The PDK used here is IHP SG13G2 with a modified .lib file: the timing, capacitance and power values were changed, while the .lef, .gds and wire RC files are unchanged. All results below are for the modified .lib, and differ from what the original PDK gives.

**config.mk**
```make
export PLATFORM = ihp-sg13g2
export DESIGN_NAME = video_interlacer
export DESIGN_NICKNAME = d
export VERILOG_FILES = /design/src/rtl/video_interlacer.sv
export SDC_FILE = /design/constraint.sdc
export NUM_CORES = 1
export LEC_CHECK = 0
export ABC_AREA = 1
export BUFFER_PORTS_ARGS = -buffer_cell sg13g2_buf_2
export CAP_MARGIN = 20
export CORE_MARGIN = 22
export CORE_UTILIZATION = 50
export CTS_BUF_LIST = sg13g2_buf_2 sg13g2_buf_4 sg13g2_buf_8
export DETAILED_ROUTE_END_ITERATION = 8
export GPL_ROUTABILITY_DRIVEN = 1
export GPL_TIMING_DRIVEN = 0
export LIB_FILES = /design/modified/sg13g2_stdcell_typ_1p20V_25C.lib
export PLACE_DENSITY_LB_ADDON = 0.2
export REMOVE_ABC_BUFFERS = 1
export SETUP_SLACK_MARGIN = 0.02
export SLEW_MARGIN = 15
export SYNTH_ARGS = -nofsm -noshare
export SYNTH_HDL_FRONTEND = slang
export SYNTH_SLANG_ARGS = --single-unit
```
**constraint.sdc**
```tcl
create_clock -name clock -period 9.75 [get_ports clock]
set_clock_uncertainty 0.1 [all_clocks]
set_input_delay 0.4875 -clock clock [delete_from_list [all_inputs] [get_ports clock]]
set_output_delay 0.4875 -clock clock [all_outputs]
set_load 0.05 [all_outputs]
```
**src/rtl/video_interlacer.sv**
```systemverilog
// Progressive-to-interlaced Avalon-ST video converter. Keeps only the lines of the current field,
// rewrites control packets with per-field line counts and alternates the field after each video packet.
module video_interlacer #(
  parameter int SYMBOLS_PER_BEAT = 3,
  parameter int BITS_PER_SYMBOL  = 8,
  parameter int WIDTH            = 640,
  parameter int HEIGHT           = 480,
  localparam int DATA_WIDTH      = SYMBOLS_PER_BEAT * BITS_PER_SYMBOL
) (
  input  logic                  clock,
  input  logic                  reset,
  input  logic [DATA_WIDTH-1:0] din_data,
  input  logic                  din_valid,
  output logic                  din_ready,
  input  logic                  din_startofpacket,
  input  logic                  din_endofpacket,
  output logic [DATA_WIDTH-1:0] dout_data,
  output logic                  dout_valid,
  input  logic                  dout_ready,
  output logic                  dout_startofpacket,
  output logic                  dout_endofpacket,
  output logic                  field,
  output logic                  err_short,
  output logic [2:0]            dbg_state
);

  localparam logic [2:0] S_IDLE    = 3'd0;
  localparam logic [2:0] S_CTRL_RX = 3'd1;
  localparam logic [2:0] S_CTRL_TX = 3'd2;
  localparam logic [2:0] S_VIDEO   = 3'd3;
  localparam logic [2:0] S_DRAIN   = 3'd4;
  localparam logic [2:0] S_PASS    = 3'd5;

  logic [2:0]            state;
  logic [15:0]           w, h, col, row, lines;
  logic [2:0]            rx_cnt;
  logic [1:0]            tx_cnt;
  logic                  out_free, accept, kept_row, last_kept;
  logic [DATA_WIDTH-1:0] tx_data;

  // Handshake: a beat moves on either port when valid and ready are both high in the same cycle;
  // the output register may only be reloaded when it is empty or being emptied this cycle.
  assign out_free  = !dout_valid || dout_ready;
  assign accept    = din_valid && din_ready;
  assign lines     = 16'(({1'b0, h} + {16'b0, ~field}) >> 1);
  assign kept_row  = (row[0] == field);
  // Within a kept row, row>>1 is the line index inside the field.
  assign last_kept = kept_row && (col == w - 16'd1) && ((row >> 1) == lines - 16'd1);
  assign dbg_state = state;

  always_comb begin
    din_ready = 1'b0;
    if (reset) begin
      case (state)
        S_IDLE, S_PASS:     din_ready = out_free;
        S_CTRL_RX, S_DRAIN: din_ready = 1'b1;
        // Dropped lines drain freely unless they end the packet and must emit a terminator.
        S_VIDEO:            din_ready = (kept_row || din_endofpacket) ? out_free : 1'b1;
        default:            din_ready = 1'b0;
      endcase
    end
  end

  always_comb begin
    case (tx_cnt)
      2'd0:    tx_data = 24'h00000F;
      2'd1:    tx_data = {4'h0, w[7:4], 4'h0, w[11:8], 4'h0, w[15:12]};
      2'd2:    tx_data = {4'h0, lines[11:8], 4'h0, lines[15:12], 4'h0, w[3:0]};
      default: tx_data = {4'h0, (field ? 4'hC : 4'h8), 4'h0, lines[3:0], 4'h0, lines[7:4]};
    endcase
  end

  always_ff @(posedge clock or negedge reset) begin
    if (!reset) begin
      state              <= S_IDLE;
      dout_data          <= '0;
      dout_valid         <= 1'b0;
      dout_startofpacket <= 1'b0;
      dout_endofpacket   <= 1'b0;
      field              <= 1'b0;
      err_short          <= 1'b0;
      col                <= '0;
      row                <= '0;
      rx_cnt             <= '0;
      tx_cnt             <= '0;
      w                  <= 16'(WIDTH);
      h                  <= 16'(HEIGHT);
    end else begin
      err_short <= 1'b0;
      if (dout_valid && dout_ready) dout_valid <= 1'b0;
      case (state)
        S_IDLE: begin
          if (accept && din_startofpacket) begin
            if (din_data[3:0] == 4'hF) begin
              rx_cnt <= 3'd1;
              tx_cnt <= 2'd0;
              state  <= din_endofpacket ? S_CTRL_TX : S_CTRL_RX;
            end else if (din_data[3:0] == 4'h0) begin
              dout_valid         <= 1'b1;
              dout_data          <= din_data;
              dout_startofpacket <= 1'b1;
              col                <= '0;
              row                <= '0;
              if (lines == 16'd0 || w == 16'd0) begin
                dout_endofpacket <= 1'b1;
                if (din_endofpacket) field <= ~field;
                state <= din_endofpacket ? S_IDLE : S_DRAIN;
              end else begin
                dout_endofpacket <= 1'b0;
                state            <= S_VIDEO;
              end
            end else begin
              dout_valid         <= 1'b1;
              dout_data          <= din_data;
              dout_startofpacket <= 1'b1;
              dout_endofpacket   <= din_endofpacket;
              state              <= din_endofpacket ? S_IDLE : S_PASS;
            end
          end
        end
        S_PASS: begin
          if (accept) begin
            dout_valid         <= 1'b1;
            dout_data          <= din_data;
            dout_startofpacket <= din_startofpacket;
            dout_endofpacket   <= din_endofpacket;
            if (din_endofpacket) state <= S_IDLE;
          end
        end
        S_CTRL_RX: begin
          if (accept) begin
            case (rx_cnt)
              3'd1: w[15:4] <= {din_data[3:0], din_data[11:8], din_data[19:16]};
              3'd2: begin
                w[3:0]  <= din_data[3:0];
                h[15:8] <= {din_data[11:8], din_data[19:16]};
              end
              3'd3: h[7:0] <= {din_data[3:0], din_data[11:8]};
              default: ;
            endcase
            if (rx_cnt != 3'd4) rx_cnt <= rx_cnt + 3'd1;
            if (din_endofpacket) begin
              tx_cnt <= 2'd0;
              state  <= S_CTRL_TX;
            end
          end
        end
        S_CTRL_TX: begin
          if (out_free) begin
            dout_valid         <= 1'b1;
            dout_data          <= tx_data;
            dout_startofpacket <= (tx_cnt == 2'd0);
            dout_endofpacket   <= (tx_cnt == 2'd3);
            tx_cnt             <= tx_cnt + 2'd1;
            if (tx_cnt == 2'd3) state <= S_IDLE;
          end
        end
        S_VIDEO: begin
          if (accept) begin
            if (col == w - 16'd1) begin
              col <= '0;
              row <= row + 16'd1;
            end else begin
              col <= col + 16'd1;
            end
            if (kept_row) begin
              dout_valid         <= 1'b1;
              dout_data          <= din_data;
              dout_startofpacket <= 1'b0;
              dout_endofpacket   <= last_kept || din_endofpacket;
              if (last_kept && !din_endofpacket) begin
                state <= S_DRAIN;
              end else if (last_kept || din_endofpacket) begin
                state <= S_IDLE;
                field <= ~field;
              end
            end else if (din_endofpacket) begin
              // Input ended on a discarded line: close the output packet with a blank beat.
              dout_valid         <= 1'b1;
              dout_data          <= '0;
              dout_startofpacket <= 1'b0;
              dout_endofpacket   <= 1'b1;
              err_short          <= 1'b1;
              state              <= S_IDLE;
              field              <= ~field;
            end
          end
        end
        S_DRAIN: begin
          if (accept && din_endofpacket) begin
            state <= S_IDLE;
            field <= ~field;
          end
        end
        default: state <= S_IDLE;
      endcase
    end
  end

endmodule

```
**ihp-sg13g2_excerpts/config.mk**
```make
# From ihp-sg13g2/config.mk (excerpt)
# The design's config.mk overrides what is set with ?=.
export DONT_USE_CELLS += \
sg13g2_lgcp_1 \
sg13g2_sighold \
sg13g2_slgcp_1 \
sg13g2_dfrbp_2
export IO_PLACER_V ?= Metal2
export IO_PLACER_H ?= Metal3
export MIN_ROUTING_LAYER    ?= Metal2
export MAX_ROUTING_LAYER    ?= Metal5
```
**ihp-sg13g2_excerpts/tech.lef**
```lef
# From ihp-sg13g2/lef/sg13g2_tech.lef (excerpt)
LAYER Metal1
  TYPE ROUTING ;
  DIRECTION HORIZONTAL ;
  PITCH 0.42 ;
  WIDTH 0.16 ;
END Metal1
LAYER Metal2
  TYPE ROUTING ;
  DIRECTION VERTICAL ;
  PITCH 0.48 ;
  WIDTH 0.20 ;
END Metal2
LAYER Metal3
  TYPE ROUTING ;
  DIRECTION HORIZONTAL ;
  PITCH 0.42 ;
  WIDTH 0.20 ;
END Metal3
LAYER Metal4
  TYPE ROUTING ;
  DIRECTION VERTICAL ;
  PITCH 0.48 ;
  WIDTH 0.20 ;
END Metal4
LAYER Metal5
  TYPE ROUTING ;
  DIRECTION HORIZONTAL ;
  PITCH 0.42 ;
  WIDTH 0.20 ;
END Metal5
# From ihp-sg13g2/lef/sg13g2_stdcell.lef (excerpt)
SITE CoreSite
  CLASS CORE ;
  SIZE 0.48 BY 3.78 ;
END CoreSite
```
**ihp-sg13g2_excerpts/setRC.tcl**
```tcl
# From ihp-sg13g2/setRC.tcl (excerpt)
# Resistance in kohm and capacitance in pF, per um of wire. Final timing uses extracted values instead.
set_layer_rc -layer Metal2 -resistance 2.53519E-03 -capacitance 1.69121E-04
set_layer_rc -layer Metal3 -resistance 1.54329E-03 -capacitance 1.82832E-04
set_layer_rc -layer Metal4 -resistance 6.31424E-04 -capacitance 1.66454E-04
set_layer_rc -layer Metal5 -resistance 6.84051E-04 -capacitance 8.57431E-05
set_wire_rc -signal -resistance 2.07259E-03 -capacitance 1.73072E-04
set_wire_rc -clock -resistance 2.48603E-03 -capacitance 1.44812E-04
```
**ihp-sg13g2_excerpts/modified/cells.lib**
```liberty
/* Modified .lib (not the original IHP SG13G2 values) */
/* An excerpt, not the whole library; the values are the modified ones that the flow read. Cells:
   for some kinds of gate, the type with the most instances after synthesis of the first run. Some
   cells of the worst setup path after layout of the first run are included. Delay tables are given
   for some arcs of that path, cut to the rows and columns near its slews and loads. Of an arc's
   conditions, only those that set its delay on the path are kept. Further tables are examples, with
   their first few index points only. Everything else is left out. */
/* /design/modified/sg13g2_stdcell_typ_1p20V_25C.lib (modified) */
library (sg13g2_stdcell_typ_1p20V_25C) {
  delay_model : table_lookup;
  capacitive_load_unit (1,pf);
  leakage_power_unit : "1pW";
  time_unit : "1ns";
  voltage_unit : "1V";
  nom_voltage : 1.2;
  power_lut_template (POWER_7x7ds1) {
    variable_1 : input_transition_time;
    variable_2 : total_output_net_capacitance;
  }
  lu_table_template (TIMING_DELAY_7x7ds1) {
    variable_1 : input_net_transition;
    variable_2 : total_output_net_capacitance;
  }
  power_lut_template (passive_POWER_7x1ds1) {
    variable_1 : input_transition_time;
  }
  cell (sg13g2_a21oi_1) {
    area : 9.072;
    cell_leakage_power : 62.9624;
    pin (Y) {
      direction : "output";
      function : "!((A1*A2)+B1)";
      max_capacitance : 0.3;
      timing () {
        related_pin : "A1";
        timing_sense : negative_unate;
        timing_type : combinational;
        cell_rise (TIMING_DELAY_7x7ds1) {
          index_1 ("0.0186, 0.0966");
          index_2 ("0.001, 0.0234, 0.039");
          values ( \
            "0.055354, 0.21087, 0.317108", \
            "0.0857244, 0.249171, 0.35591" \
          );
        }
      }
    }
    pin (A1) {
      direction : "input";
      capacitance : 0.00355643;
      rise_capacitance : 0.00352339;
      fall_capacitance : 0.00358947;
    }
    pin (A2) {
      direction : "input";
      capacitance : 0.0035984;
      rise_capacitance : 0.00365307;
      fall_capacitance : 0.00354373;
    }
    pin (B1) {
      direction : "input";
      capacitance : 0.00339638;
      rise_capacitance : 0.00347958;
      fall_capacitance : 0.00331319;
    }
  }
  cell (sg13g2_and3_1) {
    area : 12.7008;
    cell_leakage_power : 146.662;
    pin (X) {
      direction : "output";
      function : "(A*B*C)";
      max_capacitance : 0.3;
      timing () {
        related_pin : "A";
        timing_sense : positive_unate;
        timing_type : combinational;
        cell_rise (TIMING_DELAY_7x7ds1) {
          index_1 ("0.0186, 0.0966");
          index_2 ("0.001, 0.0234, 0.039");
          values ( \
            "0.106981, 0.196955, 0.24927", \
            "0.144823, 0.235403, 0.288062" \
          );
        }
      }
    }
    pin (A) {
      direction : "input";
      capacitance : 0.00349929;
      rise_capacitance : 0.00348947;
      fall_capacitance : 0.00350911;
    }
    pin (B) {
      direction : "input";
      capacitance : 0.00346989;
      rise_capacitance : 0.00352801;
      fall_capacitance : 0.00341176;
    }
    pin (C) {
      direction : "input";
      capacitance : 0.00348102;
      rise_capacitance : 0.00355572;
      fall_capacitance : 0.00340632;
    }
  }
  cell (sg13g2_buf_1) {
    area : 7.2576;
    cell_leakage_power : 115.833;
    pin (X) {
      direction : "output";
      function : "A";
      max_capacitance : 0.3;
      timing () {
        related_pin : "A";
        timing_sense : positive_unate;
        timing_type : combinational;
        cell_fall (TIMING_DELAY_7x7ds1) {
          index_1 ("0.0186, 0.0966, 0.174");
          index_2 ("0.0234, 0.039, 0.0648, 0.108");
          values ( \
            "0.0917073, 0.121358, 0.170143, 0.251724", \
            "0.120816, 0.150522, 0.199346, 0.280938", \
            "0.138944, 0.168744, 0.217698, 0.299256" \
          );
        }
      }
    }
    pin (A) {
      direction : "input";
      capacitance : 0.00255763;
      rise_capacitance : 0.00259078;
      fall_capacitance : 0.00252448;
    }
  }
  cell (sg13g2_dfrbpq_1) {
    area : 48.9888;
    cell_leakage_power : 265.468;
    pin (Q) {
      direction : "output";
      function : "IQ";
      max_capacitance : 0.3;
      timing () {
        related_pin : "CLK";
        timing_sense : non_unate;
        timing_type : rising_edge;
        cell_rise (TIMING_DELAY_7x7ds1) {
          index_1 ("0.0186, 0.0966");
          index_2 ("0.0234, 0.039");
          values ( \
            "0.305747, 0.365523", \
            "0.358389, 0.418325" \
          );
        }
      }
    }
    pin (CLK) {
      direction : "input";
      capacitance : 0.00376676;
      rise_capacitance : 0.00403832;
      fall_capacitance : 0.00344995;
      internal_power () {
        rise_power (passive_POWER_7x1ds1) {
          index_1 ("0.0186, 0.0966");
          values ( \
            "0.0113782, 0.0109803" \
          );
        }
      }
    }
    pin (D) {
      direction : "input";
      capacitance : 0.00193068;
      rise_capacitance : 0.00191696;
      fall_capacitance : 0.00194442;
    }
    pin (RESET_B) {
      direction : "input";
      capacitance : 0.00691786;
      rise_capacitance : 0.00693136;
      fall_capacitance : 0.0069066;
    }
    ff (IQ,IQN) {
      clear : "RESET_B'";
      clocked_on : "CLK";
      next_state : "D";
    }
  }
  cell (sg13g2_inv_1) {
    area : 5.4432;
    cell_leakage_power : 36.5419;
    pin (Y) {
      direction : "output";
      function : "!(A)";
      max_capacitance : 0.3;
      timing () {
        related_pin : "A";
        timing_sense : negative_unate;
        timing_type : combinational;
        cell_rise (TIMING_DELAY_7x7ds1) {
          index_1 ("0.0966, 0.174, 0.3294");
          index_2 ("0.001, 0.0234");
          values ( \
            "0.0414267, 0.132474", \
            "0.0514377, 0.167471", \
            "0.063908, 0.22161" \
          );
        }
      }
    }
    pin (A) {
      direction : "input";
      capacitance : 0.00298215;
      rise_capacitance : 0.00303597;
      fall_capacitance : 0.00292834;
    }
  }
  cell (sg13g2_mux2_1) {
    area : 18.144;
    cell_leakage_power : 165.047;
    pin (X) {
      direction : "output";
      function : "(!S*A0)+(S*A1)";
      max_capacitance : 0.3;
      timing () {
        related_pin : "A0";
        timing_sense : positive_unate;
        timing_type : combinational;
        cell_rise (TIMING_DELAY_7x7ds1) {
          index_1 ("0.0186, 0.0966, 0.174");
          index_2 ("0.001, 0.0234");
          values ( \
            "0.104979, 0.198819", \
            "0.152169, 0.246451", \
            "0.184282, 0.27975" \
          );
        }
      }
    }
    pin (A0) {
      direction : "input";
      capacitance : 0.00322544;
      rise_capacitance : 0.00327469;
      fall_capacitance : 0.00317617;
    }
    pin (A1) {
      direction : "input";
      capacitance : 0.00334615;
      rise_capacitance : 0.0033952;
      fall_capacitance : 0.00329709;
    }
    pin (S) {
      direction : "input";
      capacitance : 0.00585836;
      rise_capacitance : 0.00591204;
      fall_capacitance : 0.00580467;
    }
  }
  cell (sg13g2_nand2_1) {
    area : 7.2576;
    cell_leakage_power : 48.7474;
    pin (Y) {
      direction : "output";
      function : "!(A*B)";
      max_capacitance : 0.3;
      internal_power () {
        related_pin : "B";
        rise_power (POWER_7x7ds1) {
          index_1 ("0.0186, 0.0966, 0.174");
          index_2 ("0.001, 0.0234");
          values ( \
            "0.00322249, 0.00346623", \
            "0.00297048, 0.00324134", \
            "0.00316267, 0.00313947" \
          );
        }
      }
    }
    pin (A) {
      direction : "input";
      capacitance : 0.00378057;
      rise_capacitance : 0.00383521;
      fall_capacitance : 0.00372593;
    }
    pin (B) {
      direction : "input";
      capacitance : 0.00390134;
      rise_capacitance : 0.0040558;
      fall_capacitance : 0.00374686;
    }
  }
  cell (sg13g2_nand3_1) {
    area : 9.072;
    pin (Y) {
      direction : "output";
      function : "!(A*B*C)";
      max_capacitance : 0.3;
      timing () {
        related_pin : "A";
        timing_sense : negative_unate;
        timing_type : combinational;
        cell_fall (TIMING_DELAY_7x7ds1) {
          index_1 ("0.0966, 0.174, 0.3294");
          index_2 ("0.001, 0.0234");
          values ( \
            "0.0916352, 0.286547", \
            "0.113036, 0.333074", \
            "0.142753, 0.410793" \
          );
        }
      }
    }
    pin (A) {
      direction : "input";
      capacitance : 0.0037725;
      rise_capacitance : 0.00381962;
      fall_capacitance : 0.00372538;
    }
    pin (B) {
      direction : "input";
      capacitance : 0.00394243;
      rise_capacitance : 0.00408053;
      fall_capacitance : 0.00380433;
    }
    pin (C) {
      direction : "input";
      capacitance : 0.00390271;
      rise_capacitance : 0.00406133;
      fall_capacitance : 0.0037441;
    }
  }
  cell (sg13g2_nor2_1) {
    area : 7.2576;
    cell_leakage_power : 47.2664;
    pin (Y) {
      direction : "output";
      function : "!(A+B)";
      max_capacitance : 0.3;
      internal_power () {
        related_pin : "B";
        rise_power (POWER_7x7ds1) {
          index_1 ("0.0186, 0.0966");
          index_2 ("0.001, 0.0234");
          values ( \
            "0.00315613, 0.00374646", \
            "0.00303827, 0.00338857" \
          );
        }
      }
    }
    pin (A) {
      direction : "input";
      capacitance : 0.00307109;
      rise_capacitance : 0.0030423;
      fall_capacitance : 0.00309987;
    }
    pin (B) {
      direction : "input";
      capacitance : 0.00294825;
      rise_capacitance : 0.0030227;
      fall_capacitance : 0.00287379;
    }
  }
  cell (sg13g2_nor3_1) {
    area : 9.072;
    pin (Y) {
      direction : "output";
      function : "!(A+B+C)";
      max_capacitance : 0.3;
      timing () {
        related_pin : "C";
        timing_sense : negative_unate;
        timing_type : combinational;
        cell_fall (TIMING_DELAY_7x7ds1) {
          index_1 ("0.0966, 0.174");
          index_2 ("0.001, 0.0234");
          values ( \
            "0.0583308, 0.146915", \
            "0.0735667, 0.189158" \
          );
        }
      }
    }
    pin (A) {
      direction : "input";
      capacitance : 0.00304109;
      rise_capacitance : 0.00299983;
      fall_capacitance : 0.00308234;
    }
    pin (B) {
      direction : "input";
      capacitance : 0.00305248;
      rise_capacitance : 0.00304278;
      fall_capacitance : 0.0030622;
    }
    pin (C) {
      direction : "input";
      capacitance : 0.00292775;
      rise_capacitance : 0.00300594;
      fall_capacitance : 0.00284955;
    }
  }
  cell (sg13g2_o21ai_1) {
    area : 9.072;
    cell_leakage_power : 69.652;
    pin (Y) {
      direction : "output";
      function : "!((A1+A2)*B1)";
      max_capacitance : 0.3;
      timing () {
        related_pin : "B1";
        timing_sense : negative_unate;
        timing_type : combinational;
        when : "(!A1 * A2)";
        cell_rise (TIMING_DELAY_7x7ds1) {
          index_1 ("0.0186, 0.0966, 0.174");
          index_2 ("0.001, 0.0234, 0.039");
          values ( \
            "0.0351231, 0.139176, 0.209242", \
            "0.0669893, 0.197323, 0.268913", \
            "0.0837665, 0.245823, 0.323276" \
          );
        }
      }
    }
    pin (A1) {
      direction : "input";
      capacitance : 0.0034727;
      rise_capacitance : 0.00356811;
      fall_capacitance : 0.00337729;
    }
    pin (A2) {
      direction : "input";
      capacitance : 0.00344082;
      rise_capacitance : 0.00363337;
      fall_capacitance : 0.00324827;
    }
    pin (B1) {
      direction : "input";
      capacitance : 0.00330592;
      rise_capacitance : 0.00339861;
      fall_capacitance : 0.00321323;
    }
  }
  cell (sg13g2_or3_1) {
    area : 12.7008;
    cell_leakage_power : 73.1538;
    pin (X) {
      direction : "output";
      function : "(A+B+C)";
      max_capacitance : 0.3;
      timing () {
        related_pin : "A";
        timing_sense : positive_unate;
        timing_type : combinational;
        cell_rise (TIMING_DELAY_7x7ds1) {
          index_1 ("0.0186, 0.0966, 0.174");
          index_2 ("0.001, 0.0234, 0.039");
          values ( \
            "0.0587463, 0.120299, 0.160075", \
            "0.0959522, 0.157864, 0.197604", \
            "0.121247, 0.184153, 0.223858" \
          );
        }
      }
    }
    pin (A) {
      direction : "input";
      capacitance : 0.00295742;
      rise_capacitance : 0.00296948;
      fall_capacitance : 0.00294537;
    }
    pin (B) {
      direction : "input";
      capacitance : 0.0028815;
      rise_capacitance : 0.00292339;
      fall_capacitance : 0.0028396;
    }
    pin (C) {
      direction : "input";
      capacitance : 0.00273951;
      rise_capacitance : 0.0028493;
      fall_capacitance : 0.00262973;
    }
  }
  cell (sg13g2_xnor2_1) {
    area : 14.5152;
    cell_leakage_power : 149.971;
    pin (Y) {
      direction : "output";
      function : "!(A^B)";
      max_capacitance : 0.3;
      timing () {
        related_pin : "A";
        timing_sense : non_unate;
        timing_type : combinational;
        cell_rise (TIMING_DELAY_7x7ds1) {
          index_1 ("0.0186, 0.0966");
          index_2 ("0.001, 0.0234, 0.039");
          values ( \
            "0.0864898, 0.2964, 0.439392", \
            "0.130281, 0.347547, 0.491118" \
          );
        }
      }
    }
    pin (A) {
      direction : "input";
      capacitance : 0.0075332;
      rise_capacitance : 0.00757767;
      fall_capacitance : 0.00748872;
    }
    pin (B) {
      direction : "input";
      capacitance : 0.00681834;
      rise_capacitance : 0.00684688;
      fall_capacitance : 0.00678979;
    }
  }
}
```
# results with the modified .lib
Use of the excerpt's cells after synthesis of the first run.
Instances and area: nor2_1 (number 231, area of all instances 1676.5 um^2); inv_1 (number 118, area of all instances 642.3 um^2); dfrbpq_1 (number 101, area of all instances 4947.9 um^2); nand2_1 (number 98, area of all instances 711.2 um^2); nor3_1 (number 61, area of all instances 553.4 um^2); a21oi_1 (number 56, area of all instances 508.0 um^2); o21ai_1 (number 55, area of all instances 499.0 um^2); buf_1 (number 24, area of all instances 174.2 um^2); nand3_1 (number 23, area of all instances 208.7 um^2); xnor2_1 (number 19, area of all instances 275.8 um^2); or3_1 (number 4, area of all instances 50.8 um^2); mux2_1 (number 3, area of all instances 54.4 um^2); and3_1 (number 2, area of all instances 25.4 um^2); other types (21) (number 111, area of all instances 1313.0 um^2); all cells (number 906, area of all instances 11640.5 um^2).

Worst setup path after layout of the first run, arc by arc. Extracted parasitics: loads include the wires, and delays are computed at the effective capacitance, not at the whole load.

Kind: register to register. Clock arrival at the launching flip-flop: 0.2076 ns.

Arc by arc: dfrbpq_1 (arc CLK->Q, edges rise->rise, wire delay to the input 0.0000 ns, input slew 0.0331 ns, load 0.0369 pF, arc delay 0.3670 ns, arrival at the output 0.5746 ns); nand2_1 (arc B->Y, edges rise->fall, wire delay to the input 0.0003 ns, input slew 0.2133 ns, load 0.0101 pF, arc delay 0.1740 ns, arrival at the output 0.7488 ns); nor2_1 (arc B->Y, edges fall->rise, wire delay to the input 0.0001 ns, input slew 0.1180 ns, load 0.0084 pF, arc delay 0.1370 ns, arrival at the output 0.8860 ns); inv_1 (arc A->Y, edges rise->fall, wire delay to the input 0.0001 ns, input slew 0.1213 ns, load 0.0276 pF, arc delay 0.1449 ns, arrival at the output 1.0309 ns); nor2_1 (arc B->Y, edges fall->rise, wire delay to the input 0.0002 ns, input slew 0.1093 ns, load 0.0148 pF, arc delay 0.1866 ns, arrival at the output 1.2177 ns); nand2_1 (arc A->Y, edges rise->fall, wire delay to the input 0.0000 ns, input slew 0.1819 ns, load 0.0200 pF, arc delay 0.2420 ns, arrival at the output 1.4597 ns); nand2_1 (arc A->Y, edges fall->rise, wire delay to the input 0.0002 ns, input slew 0.2042 ns, load 0.0080 pF, arc delay 0.1231 ns, arrival at the output 1.5830 ns); nor3_1 (arc C->Y, edges rise->fall, wire delay to the input 0.0001 ns, input slew 0.0967 ns, load 0.0039 pF, arc delay 0.0698 ns, arrival at the output 1.6529 ns); nor2b_1 (arc A->Y, edges fall->rise, wire delay to the input 0.0000 ns, input slew 0.0565 ns, load 0.0126 pF, arc delay 0.1456 ns, arrival at the output 1.7986 ns); nand2_1 (arc A->Y, edges rise->fall, wire delay to the input 0.0002 ns, input slew 0.1509 ns, load 0.0237 pF, arc delay 0.2531 ns, arrival at the output 2.0519 ns); inv_1 (arc A->Y, edges fall->rise, wire delay to the input 0.0006 ns, input slew 0.2072 ns, load 0.0223 pF, arc delay 0.1728 ns, arrival at the output 2.2253 ns); nand2_1 (arc A->Y, edges rise->fall, wire delay to the input 0.0002 ns, input slew 0.1494 ns, load 0.0127 pF, arc delay 0.1698 ns, arrival at the output 2.3953 ns); o21ai_1 (arc A2->Y, edges fall->rise, wire delay to the input 0.0002 ns, input slew 0.1358 ns, load 0.0084 pF, arc delay 0.2071 ns, arrival at the output 2.6026 ns); nand2_1 (arc A->Y, edges rise->fall, wire delay to the input 0.0000 ns, input slew 0.1768 ns, load 0.0048 pF, arc delay 0.1176 ns, arrival at the output 2.7203 ns); buf_1 (arc A->X, edges fall->fall, wire delay to the input 0.0001 ns, input slew 0.0855 ns, load 0.0581 pF, arc delay 0.1813 ns, arrival at the output 2.9017 ns); buf_1 (arc A->X, edges fall->fall, wire delay to the input 0.0010 ns, input slew 0.1564 ns, load 0.0243 pF, arc delay 0.1365 ns, arrival at the output 3.0391 ns); buf_1 (arc A->X, edges fall->fall, wire delay to the input 0.0003 ns, input slew 0.0704 ns, load 0.0524 pF, arc delay 0.1656 ns, arrival at the output 3.2050 ns); inv_1 (arc A->Y, edges fall->rise, wire delay to the input 0.0008 ns, input slew 0.1414 ns, load 0.0043 pF, arc delay 0.0628 ns, arrival at the output 3.2686 ns); buf_1 (arc A->X, edges rise->rise, wire delay to the input 0.0000 ns, input slew 0.0489 ns, load 0.0596 pF, arc delay 0.1939 ns, arrival at the output 3.4625 ns); buf_1 (arc A->X, edges rise->rise, wire delay to the input 0.0005 ns, input slew 0.2097 ns, load 0.0230 pF, arc delay 0.1503 ns, arrival at the output 3.6133 ns); buf_1 (arc A->X, edges rise->rise, wire delay to the input 0.0000 ns, input slew 0.0865 ns, load 0.0364 pF, arc delay 0.1536 ns, arrival at the output 3.7669 ns); buf_1 (arc A->X, edges rise->rise, wire delay to the input 0.0007 ns, input slew 0.1308 ns, load 0.0402 pF, arc delay 0.1744 ns, arrival at the output 3.9420 ns); nand3_1 (arc A->Y, edges rise->fall, wire delay to the input 0.0008 ns, input slew 0.1437 ns, load 0.0054 pF, arc delay 0.1463 ns, arrival at the output 4.0891 ns); o21ai_1 (arc B1->Y, edges fall->rise, wire delay to the input 0.0001 ns, input slew 0.1139 ns, load 0.0039 pF, arc delay 0.0883 ns, arrival at the output 4.1774 ns).

Arrival: 4.1775 ns. Required time: 9.6653 ns. Path slack: 5.4878 ns.

# results with the modified .lib
==> impl_metrics.env, run 1 <==
export IMPL_status="finished, violations left"
export IMPL_violations="max-fanout violations"
export IMPL_fin_crit_sh=0.4371
export IMPL_synth_area_um2=11640
export IMPL_syn_inst=906
export IMPL_path_clk_slew_ns=0.03
export IMPL_hp_class="reg -> reg"
export IMPL_ys_types=34
export IMPL_fin_crit_ns=4.262
export IMPL_maxCapViolations=0
export IMPL_synth_avg_cell_area_um2=12.85
export IMPL_place_hpwl_mm=20.24
export IMPL_max_clock_path_buffers=2
export IMPL_ys_seq_area_frac=0.4251
export IMPL_worst_pin_slew_ns=0.5250
export IMPL_setup_tns_ns=0
export IMPL_report_power_total_mw=1.949
export IMPL_grt_usage=0.08864
export IMPL_setup_slack_ns=5.488
export IMPL_final_nets=1044
export IMPL_antenna_cells=0
export IMPL_gp_congestion=0.5338
export IMPL_peakVddDrop_mv=2.356
export IMPL_cts_setup_buffers=0
export IMPL_grt_pass1_vias=6097
export IMPL_nFillCells=1343
export IMPL_die_width_um=196.6
export IMPL_netlist_top_cells_area="dfrbpq_1, nor2_1, nand2_1"
export IMPL_vias=6165
export IMPL_htree_num_levels=4
export IMPL_cts_hold_fix_buffers=0
export IMPL_cp_end_kind="register"
export IMPL_cpPeakStageDelay_ns=0.37
export IMPL_drv_fanout=1
export IMPL_grt_pass1_wl_mm=39.28
export IMPL_hold_viol_final=0
export IMPL_cp_max_fo=8
export IMPL_dieArea_um2=38650
export IMPL_final_common_cell="nor2_1"
export IMPL_top_layer="Metal5"
export IMPL_placementRows=40
export IMPL_yosysTopAreaCell="dfrbpq_1"
export IMPL_layout_common_cells="nor2_1, inv_1, dfrbpq_1"
export IMPL_ant_nets=0
export IMPL_worstPathCellList="nand2_1, nor2_1, inv_1, nor2_1, nand2_1, nand2_1, nor3_1, nor2b_1, nand2_1, inv_1, nand2_1, o21ai_1, nand2_1, buf_1, buf_1, buf_1, inv_1, buf_1, buf_1, buf_1, buf_1, nand3_1, o21ai_1"
export IMPL_area_growth_pct=11.24
export IMPL_drc=0
export IMPL_io_buffers=62
export IMPL_antenna_found_initial=0
export IMPL_die_y_um=196.6
export IMPL_p_per_area_nw_per_um2=150.5
export IMPL_cts_made_buffers=17
export IMPL_drtIter0Drc=339
export IMPL_ios=63
export IMPL_wl_mm=25.09
export IMPL_synth_seq_cells=101
export IMPL_initial_core_util=0.5060
export IMPL_clock_sinks=101
export IMPL_ys_flop_type="dfrbpq_1"
export IMPL_worst_setup_path_type="reg -> reg"
export IMPL_dr_wl_metal3_mm=11.75
export IMPL_crit_path_start_kind="register"
export IMPL_grt_ovfl_total=0
export IMPL_dr_wl_metal4_mm=1.089
export IMPL_cts_root_buf="buf_8"
export IMPL_drtPass1Iterations=4
export IMPL_clock_latency_ns=0.21
export IMPL_holdWs_ns=0.3162
export IMPL_wl_metal2_mm=12.21
export IMPL_wl_per_cell_um=24.52
export IMPL_slowest_stage="dfrbpq_1"
export IMPL_p_leak_nw=358.8
export IMPL_tritoncts="done"
export IMPL_cts_resized_gates=0
export IMPL_yosysTopAreaCellShare=0.4251
export IMPL_drt_vias_per_instance=6.026
export IMPL_crit_arrival_ns=4.18
export IMPL_yosys_warnings=1
export IMPL_max_freq_mhz=234.6
export IMPL_fin_util=0.5629
export IMPL_dp_worst_setup_slack_ns=5.459
export IMPL_taps=0
export IMPL_rsz0062_at_grt="false"
export IMPL_final_setup_viol_count=0
export IMPL_timing_critical_path_required_ns=9.67
export IMPL_core_um2=23010
export IMPL_slew_viol_final=0
export IMPL_grt_max_degree=17
export IMPL_slew_limit_headroom=0.7906
export IMPL_layout_drive_gt1_share=0.1300
export IMPL_path_common_cell="buf_1"
-- cell families after synthesis --
family / share of synthesized area
and+or+nand+nor: 0.3565
buffers and inverters: 0.07544
AOI/OAI and AO/OA: 0.1134
DFF: 0.4251
xor gates and xnor gates: 0.02494
muxes: 0.004676
-- area by class of cell --
cell class	count	area, µm²	area share
Inverter	121	671.3	0.05184
Clock buffer	28	560.7	0.04330
Timing Repair Buffer	116	954.4	0.07370
Multi-Input combinational cell	657	5815	0.4491
Sequential cell	101	4948	0.3821
-- metrics by stage --
stage	area [µm²]	std cells
after global placement	12000	941
after floorplan	11430	879
after CTS	12950	1023
final	12950	1023
after detailed placement	12390	995
after global routing	12950	1023
-- worst paths after layout --
check                               from             to  slack [ns]  cells after the start
max reg2reg                 dbg_state[1]  dout_data[23]        5.49                     23
max                         dbg_state[1]  dout_data[23]        5.49                     23
min in group asynchronous          reset          w[15]        0.58                      2
min                        dout_data[12]  dout_data[12]        0.32                      2
min reg2reg                dout_data[12]  dout_data[12]        0.32                      2
max in group asynchronous          reset           h[9]        8.21                      5
-- flip-flops by register name, summed over array words and instances, names as in the netlist, 2 cells and up --
| signal | flops |
|---|---|
| tx_cnt | 2 |
| row | 16 |
| rx_cnt | 3 |
| col | 16 |
| dout_data | 24 |
| h | 16 |
| w | 16 |
| dbg_state | 3 |
-- metal layers --
layer,up-vias,global-route usage
Metal3,150,0.1501
Metal4,6,0.002765
Metal1,3223,-
Metal5,-,0
Metal2,2786,0.2080
-- critical path: cells and delay by family, from the launching register on --
family / cells / cell delay (ns)
AO/OA/AOI/OAI: 2 / 0.30
buffers and inverters: 10 / 1.52
flip-flops: 1 / 0.37
AND/OR/NAND/NOR: 11 / 1.77
-- Yosys cell counts, types with 3 or more instances --
master / number
nand2_2: 7
or3_1: 4
nor3_2: 14
nand2b_1: 8
nand2_1: 98
nand4_1: 4
nor4_1: 5
a21oi_1: 56
or2_1: 3
a22oi_1: 17
a221oi_1: 8
mux2_1: 3
nor2b_2: 5
xnor2_1: 19
nor2_2: 11
buf_1: 24
nand3_1: 23
nor2b_1: 14
nor4_2: 3
nor2_1: 231
dfrbpq_1: 101
nor3_1: 61
o21ai_1: 55
inv_1: 118
-- power by group --
group / total (mW) / switching, mW / internal [mW]
combinational: 0.785 / 0.490 / 0.295
sequential: 0.804 / 0.0601 / 0.744
clock: 0.360 / 0.129 / 0.230
total: 1.95 / 0.679 / 1.27
Note: power is estimated with default switching activity, not from simulation.
==> inputs of run 2 (changes only) <==
- clock period: 9.75 -> 4.2 ns (I/O delays scaled with it)
# results with the modified .lib
==> run 2 against run 1 <==
The run still ends with max-fanout violations unresolved. Global-route usage did not move. Worst hold slack got worse by 0.20 ns. Via count barely moved.
==> impl_metrics.env, run 2 (same netlist as run 1, synthesis figures left out) <==
export IMPL_status="finished, violations left"
export IMPL_violations="max-fanout violations"
export IMPL_layout_common_cells="nor2_1, inv_1, dfrbpq_1"
export IMPL_final_common_cell="nor2_1"
export IMPL_antenna_cells=0
export IMPL_cp_max_fo=8
export IMPL_hp_class="in -> reg"
export IMPL_die_y_um=196.6
export IMPL_grt_pass1_vias=6097
export IMPL_drv_fanout=1
export IMPL_antenna_found_initial=0
export IMPL_grt_max_degree=17
export IMPL_die_width_um=196.6
export IMPL_clock_latency_ns=0.21
export IMPL_ios=63
export IMPL_vias=6163
export IMPL_area_growth_pct=11.67
export IMPL_drc=0
export IMPL_layout_drive_gt1_share=0.1395
export IMPL_fin_crit_ns=3.871
export IMPL_worst_setup_path_type="reg -> reg"
export IMPL_drtIter0Drc=321
export IMPL_clock_sinks=101
export IMPL_drtPass1Iterations=4
export IMPL_gp_congestion=0.5338
export IMPL_drt_vias_per_instance=6.013
export IMPL_report_power_total_mw=4.543
export IMPL_setup_tns_ns=0
export IMPL_taps=0
export IMPL_p_per_area_nw_per_um2=349.4
export IMPL_slew_limit_headroom=0.7931
export IMPL_final_nets=1046
export IMPL_wl_per_cell_um=24.58
export IMPL_htree_num_levels=4
export IMPL_final_setup_viol_count=0
export IMPL_holdWs_ns=0.1170
export IMPL_hold_viol_final=0
export IMPL_grt_usage=0.08864
export IMPL_p_leak_nw=357.3
export IMPL_cp_end_kind="register"
export IMPL_crit_path_start_kind="register"
export IMPL_wl_mm=25.19
export IMPL_path_clk_slew_ns=0.03
export IMPL_slew_viol_final=0
export IMPL_rsz0062_at_grt="false"
export IMPL_cts_made_buffers=17
export IMPL_grt_ovfl_total=0
export IMPL_max_freq_mhz=258.4
export IMPL_initial_core_util=0.5060
export IMPL_core_um2=23010
export IMPL_cts_hold_fix_buffers=0
export IMPL_peakVddDrop_mv=5.638
export IMPL_tritoncts="done"
export IMPL_dieArea_um2=38650
export IMPL_regMostFlops="dout_data"
export IMPL_place_hpwl_mm=20.24
export IMPL_grt_pass1_wl_mm=39.28
export IMPL_maxCapViolations=0
export IMPL_max_clock_path_buffers=2
export IMPL_timing_critical_path_required_ns=4.11
export IMPL_cts_root_buf="buf_8"
export IMPL_placementRows=40
export IMPL_ant_nets=0
export IMPL_fin_crit_sh=0.9216
export IMPL_largest_register_ffs=24
export IMPL_crit_arrival_ns=3.79
export IMPL_worst_pin_slew_ns=0.5189
export IMPL_io_buffers=62
[run 2: worst paths after layout]
| kind | slack, ns | depth (start not counted) | startpoint | to |
|---|---|---|---|---|
| max | 0.33 | 23 | dbg_state[1] | dout_data[23] |
| min | 0.12 | 3 | din_data[21] | dout_data[21] |
| max reg2reg | 0.33 | 23 | dbg_state[1] | dout_data[23] |
| min reg2reg | 0.32 | 2 | dout_data[21] | dout_data[21] |
| max in group asynchronous | 2.93 | 5 | reset | h[9] |
| min in group asynchronous | 0.30 | 2 | reset | w[15] |
[run 2: cell type report]
type / count / area, µm²
sequential: 101 / 4952
inverter: 121 / 671.3
timing repair buffer: 118 / 972.5
multi-input combinational: 657 / 5844
clock buffer: 28 / 560.7
fill: 1344 / 10010
[run 2: power breakdown]
| group | total [mW] | internal (mW) | switching [mW] |
|---|---|---|---|
| logic | 1.84 | 0.693 | 1.15 |
| registers | 1.87 | 1.73 | 0.140 |
| clock network | 0.835 | 0.535 | 0.300 |
[run 2: per-layer routing]
layer	wire length, µm	share of wire	vias up	track usage
Metal1	-	-	3228	-
Metal2	12140	0.48	2789	0.2080
Metal3	11870	0.47	144	0.1501
Metal4	1169	0.046	2	0.002765
Metal5	21	0.00083	-	0
[run 2: per-stage QoR]
step | util | instance area [µm²] | setup WS (ns) | std cells
global placement | 0.5215 | 12000 | -1.443 | 941
global route | 0.5651 | 13000 | 0.02432 | 1025
floorplan | - | 11430 | -0.5218 | 879
detailed placement | 0.5385 | 12390 | -0.09092 | 995
CTS | 0.5632 | 12960 | 0.03470 | 1023
finish | 0.5651 | 13000 | 0.3293 | 1025
[run 2: timing repair]
action,in CTS,in global routing
setup buffers,0,2
setup endpoints to repair,4,12
pin swaps,0,2
resized for setup,2,7
[run 2: worst max-delay path, cell delays in order, from the launching register on]
cell,delay (ns)
dfrbpq_2,0.33
nand2_1,0.15
nor2_1,0.14
inv_1,0.16
nor2_2,0.16
nand2_2,0.15
nand2_1,0.10
nor3_1,0.06
nor2b_1,0.17
nand2_2,0.17
inv_1,0.16
nand2_2,0.12
o21ai_1,0.19
nand2_1,0.12
buf_1,0.19
buf_1,0.14
buf_1,0.17
inv_1,0.07
buf_2,0.13
buf_1,0.13
buf_1,0.15
buf_1,0.17
nand3_1,0.16
o21ai_1,0.09
==> inputs of run 3 (changes only) <==
- GPL_TIMING_DRIVEN: 0 -> default
# results with the modified .lib
==> run 3 against run 2 <==
The run still ends with max-fanout violations unresolved. Flip-flop and latch count unchanged. Via count decreased by 2.6%. Count of clock-buffer cells in the layout unchanged. Total power decreased by 1.5%. Register-to-register slack improved by 0.10 ns. Worst setup slack improved by 0.10 ns. First-iteration DRC count decreased by 23%. Global-route usage decreased by 0.24 points. Clock power about the same. Routed wire length decreased by 3.9%. Sequential share of layout area increased by 0.29 points. Combinational power decreased by 3%. Critical path type unchanged. Critical endpoint is now dbg_state[2]. Largest cell class unchanged.
==> impl_metrics.env, run 3 (same netlist as run 1, synthesis figures left out) <==
export IMPL_drtIter0Drc=248
export IMPL_die_y_um=196.6
export IMPL_final_setup_viol_count=0
export IMPL_final_nets=1035
export IMPL_placed_cells=986
export IMPL_crit_path_start_kind="register"
export IMPL_cts_resized_gates=0
export IMPL_drc=0
export IMPL_layout_drive_gt1_share=0.1331
export IMPL_htree_num_levels=4
export IMPL_grt_pass1_vias=6140
export IMPL_clock_sinks=101
export IMPL_fin_crit_sh=0.8972
export IMPL_place_hpwl_mm=19.70
export IMPL_drv_fanout=1
export IMPL_grt_max_degree=17
export IMPL_setup_tns_ns=0
export IMPL_path_clk_slew_ns=0.03
export IMPL_worst_pin_slew_ns=0.5330
export IMPL_die_width_um=196.6
export IMPL_placed_area_um2=12320
export IMPL_final_common_cell="nor2_1"
export IMPL_cts_root_buf="buf_8"
export IMPL_cp_max_fo=6
export IMPL_use_metal2=0.2016
export IMPL_wl_mm=24.21
export IMPL_max_clock_path_buffers=2
export IMPL_drtPass1Iterations=6
export IMPL_core_um2=23010
export IMPL_p_leak_nw=357.7
export IMPL_regMostFlops="dout_data"
export IMPL_fin_crit_ns=3.768
export IMPL_ant_nets=0
export IMPL_postLayoutCellArea_um2=12890
export IMPL_wl_metal2_mm=11.89
export IMPL_layout_common_cells="nor2_1, inv_1, dfrbpq_1"
export IMPL_worst_setup_path_type="reg -> reg"
export IMPL_largest_register_ffs=24
export IMPL_rsz0062_at_grt="false"
export IMPL_drt_vias_per_instance=5.918
export IMPL_dr_wl_metal3_mm=11.57
export IMPL_grt_pass1_wl_mm=38.62
export IMPL_dieArea_um2=38650
export IMPL_ios=63
export IMPL_p_per_area_nw_per_um2=347.1
export IMPL_area_growth_pct=10.74
export IMPL_cts_hold_fix_buffers=0
export IMPL_placementRows=40
export IMPL_hp_class="in -> reg"
export IMPL_wl_per_cell_um=23.88
export IMPL_cp_end_kind="register"
export IMPL_antenna_cells=0
export IMPL_grt_use_metal3=0.1487
export IMPL_vias=6001
export IMPL_grt_ovfl_total=0
export IMPL_gp_congestion=0.5313
export IMPL_top_usage_layer="Metal2"
export IMPL_use_metal4=0
export IMPL_initial_core_util=0.5060
export IMPL_status="finished, violations left"
export IMPL_cts_made_buffers=17
export IMPL_finalNonFillerCells=1014
export IMPL_cts_setup_buffers=0
export IMPL_clock_latency_ns=0.21
export IMPL_hold_viol_final=0
export IMPL_dr_wl_metal4_um=738
export IMPL_grt_usage=0.08622
export IMPL_taps=0
export IMPL_io_buffers=62
export IMPL_antenna_found_initial=0
export IMPL_slew_limit_headroom=0.7874
export IMPL_violations="max-fanout violations"
export IMPL_tritoncts="done"
export IMPL_peakVddDrop_mv=4.907
export IMPL_maxCapViolations=0
export IMPL_crit_arrival_ns=3.70
export IMPL_max_freq_mhz=265.4
export IMPL_slew_viol_final=0
export IMPL_timing_critical_path_required_ns=4.14
run 3: changes by cell type in the layout (fill, tap and decap cells not counted), moves of 2 or more:
cell	before	now
nor3_1	59	61
buf_1	54	45
dfrbpq_1	99	101
dfrbpq_2	2	0
buf_2	64	62
nor3_2	16	14
run 3: final timing paths:
check / from / endpoint / slack, ns / cells past startpoint
worst max register to register: h[0] / dbg_state[2] / 0.43 / 19
min in group asynchronous: reset / row[6] / 0.20 / 1
worst max-delay path: h[0] / dbg_state[2] / 0.43 / 19
worst min register to register: dout_data[20] / dout_data[20] / 0.32 / 2
worst min-delay path: din_data[15] / dout_data[15] / 0.12 / 3
max in group asynchronous: reset / dout_data[1] / 2.54 / 6
run 3: where the power goes:
group          internal, mW  switching, mW
Sequential             1.73          0.135
Combinational         0.672           1.11
Clock                 0.535          0.299
Total                  2.93           1.54
run 3: final cells by class:
| class | instances | area [µm²] |
|---|---|---|
| clock buffers | 28 | 560.7 |
| fillers | 1374 | 10120 |
| inverters | 121 | 671.3 |
| multi-input cells | 657 | 5822 |
| flip-flops and latches | 101 | 4948 |
| repair buffers | 107 | 889.1 |
run 3: per-stage QoR:
stage | hold slack [ns] | utilization | power [mW] | worst slack, ns
after floorplan | 0.2306 | - | 3.112 | -0.5218
after global routing | 0.1071 | 0.5603 | 4.723 | 0.03473
after detailed placement | 0.3075 | 0.5356 | 3.645 | 0.2945
after CTS | 0.09693 | 0.5600 | 4.487 | 0.2571
after global placement | 0.2907 | 0.5356 | 3.624 | 0.2889
final | 0.1160 | 0.5603 | 4.475 | 0.4317
run 3: layer usage:
metal | share of wire | up-vias
Metal5 | 0.00054 | -
Metal3 | 0.48 | 103
Metal2 | 0.49 | 2682
Metal4 | 0.030 | 4
Metal1 | - | 3212
run 3: critical path, stage by stage (launching register included):
cell and delay (ns):
dfrbpq_1 0.29, nand3_1 0.28, or4_1 0.22, nor3_1 0.24
nand3_1 0.21, nor3_1 0.22, nand3_1 0.31, nor3_1 0.25
nor2_1 0.21, nor3_2 0.24, inv_1 0.11, nor2b_2 0.09
nor2_1 0.08, nand2_1 0.08, nor2_2 0.06, nor2b_2 0.11
nor3_2 0.23, nor2_2 0.11, nor2_1 0.10, nor2_1 0.07
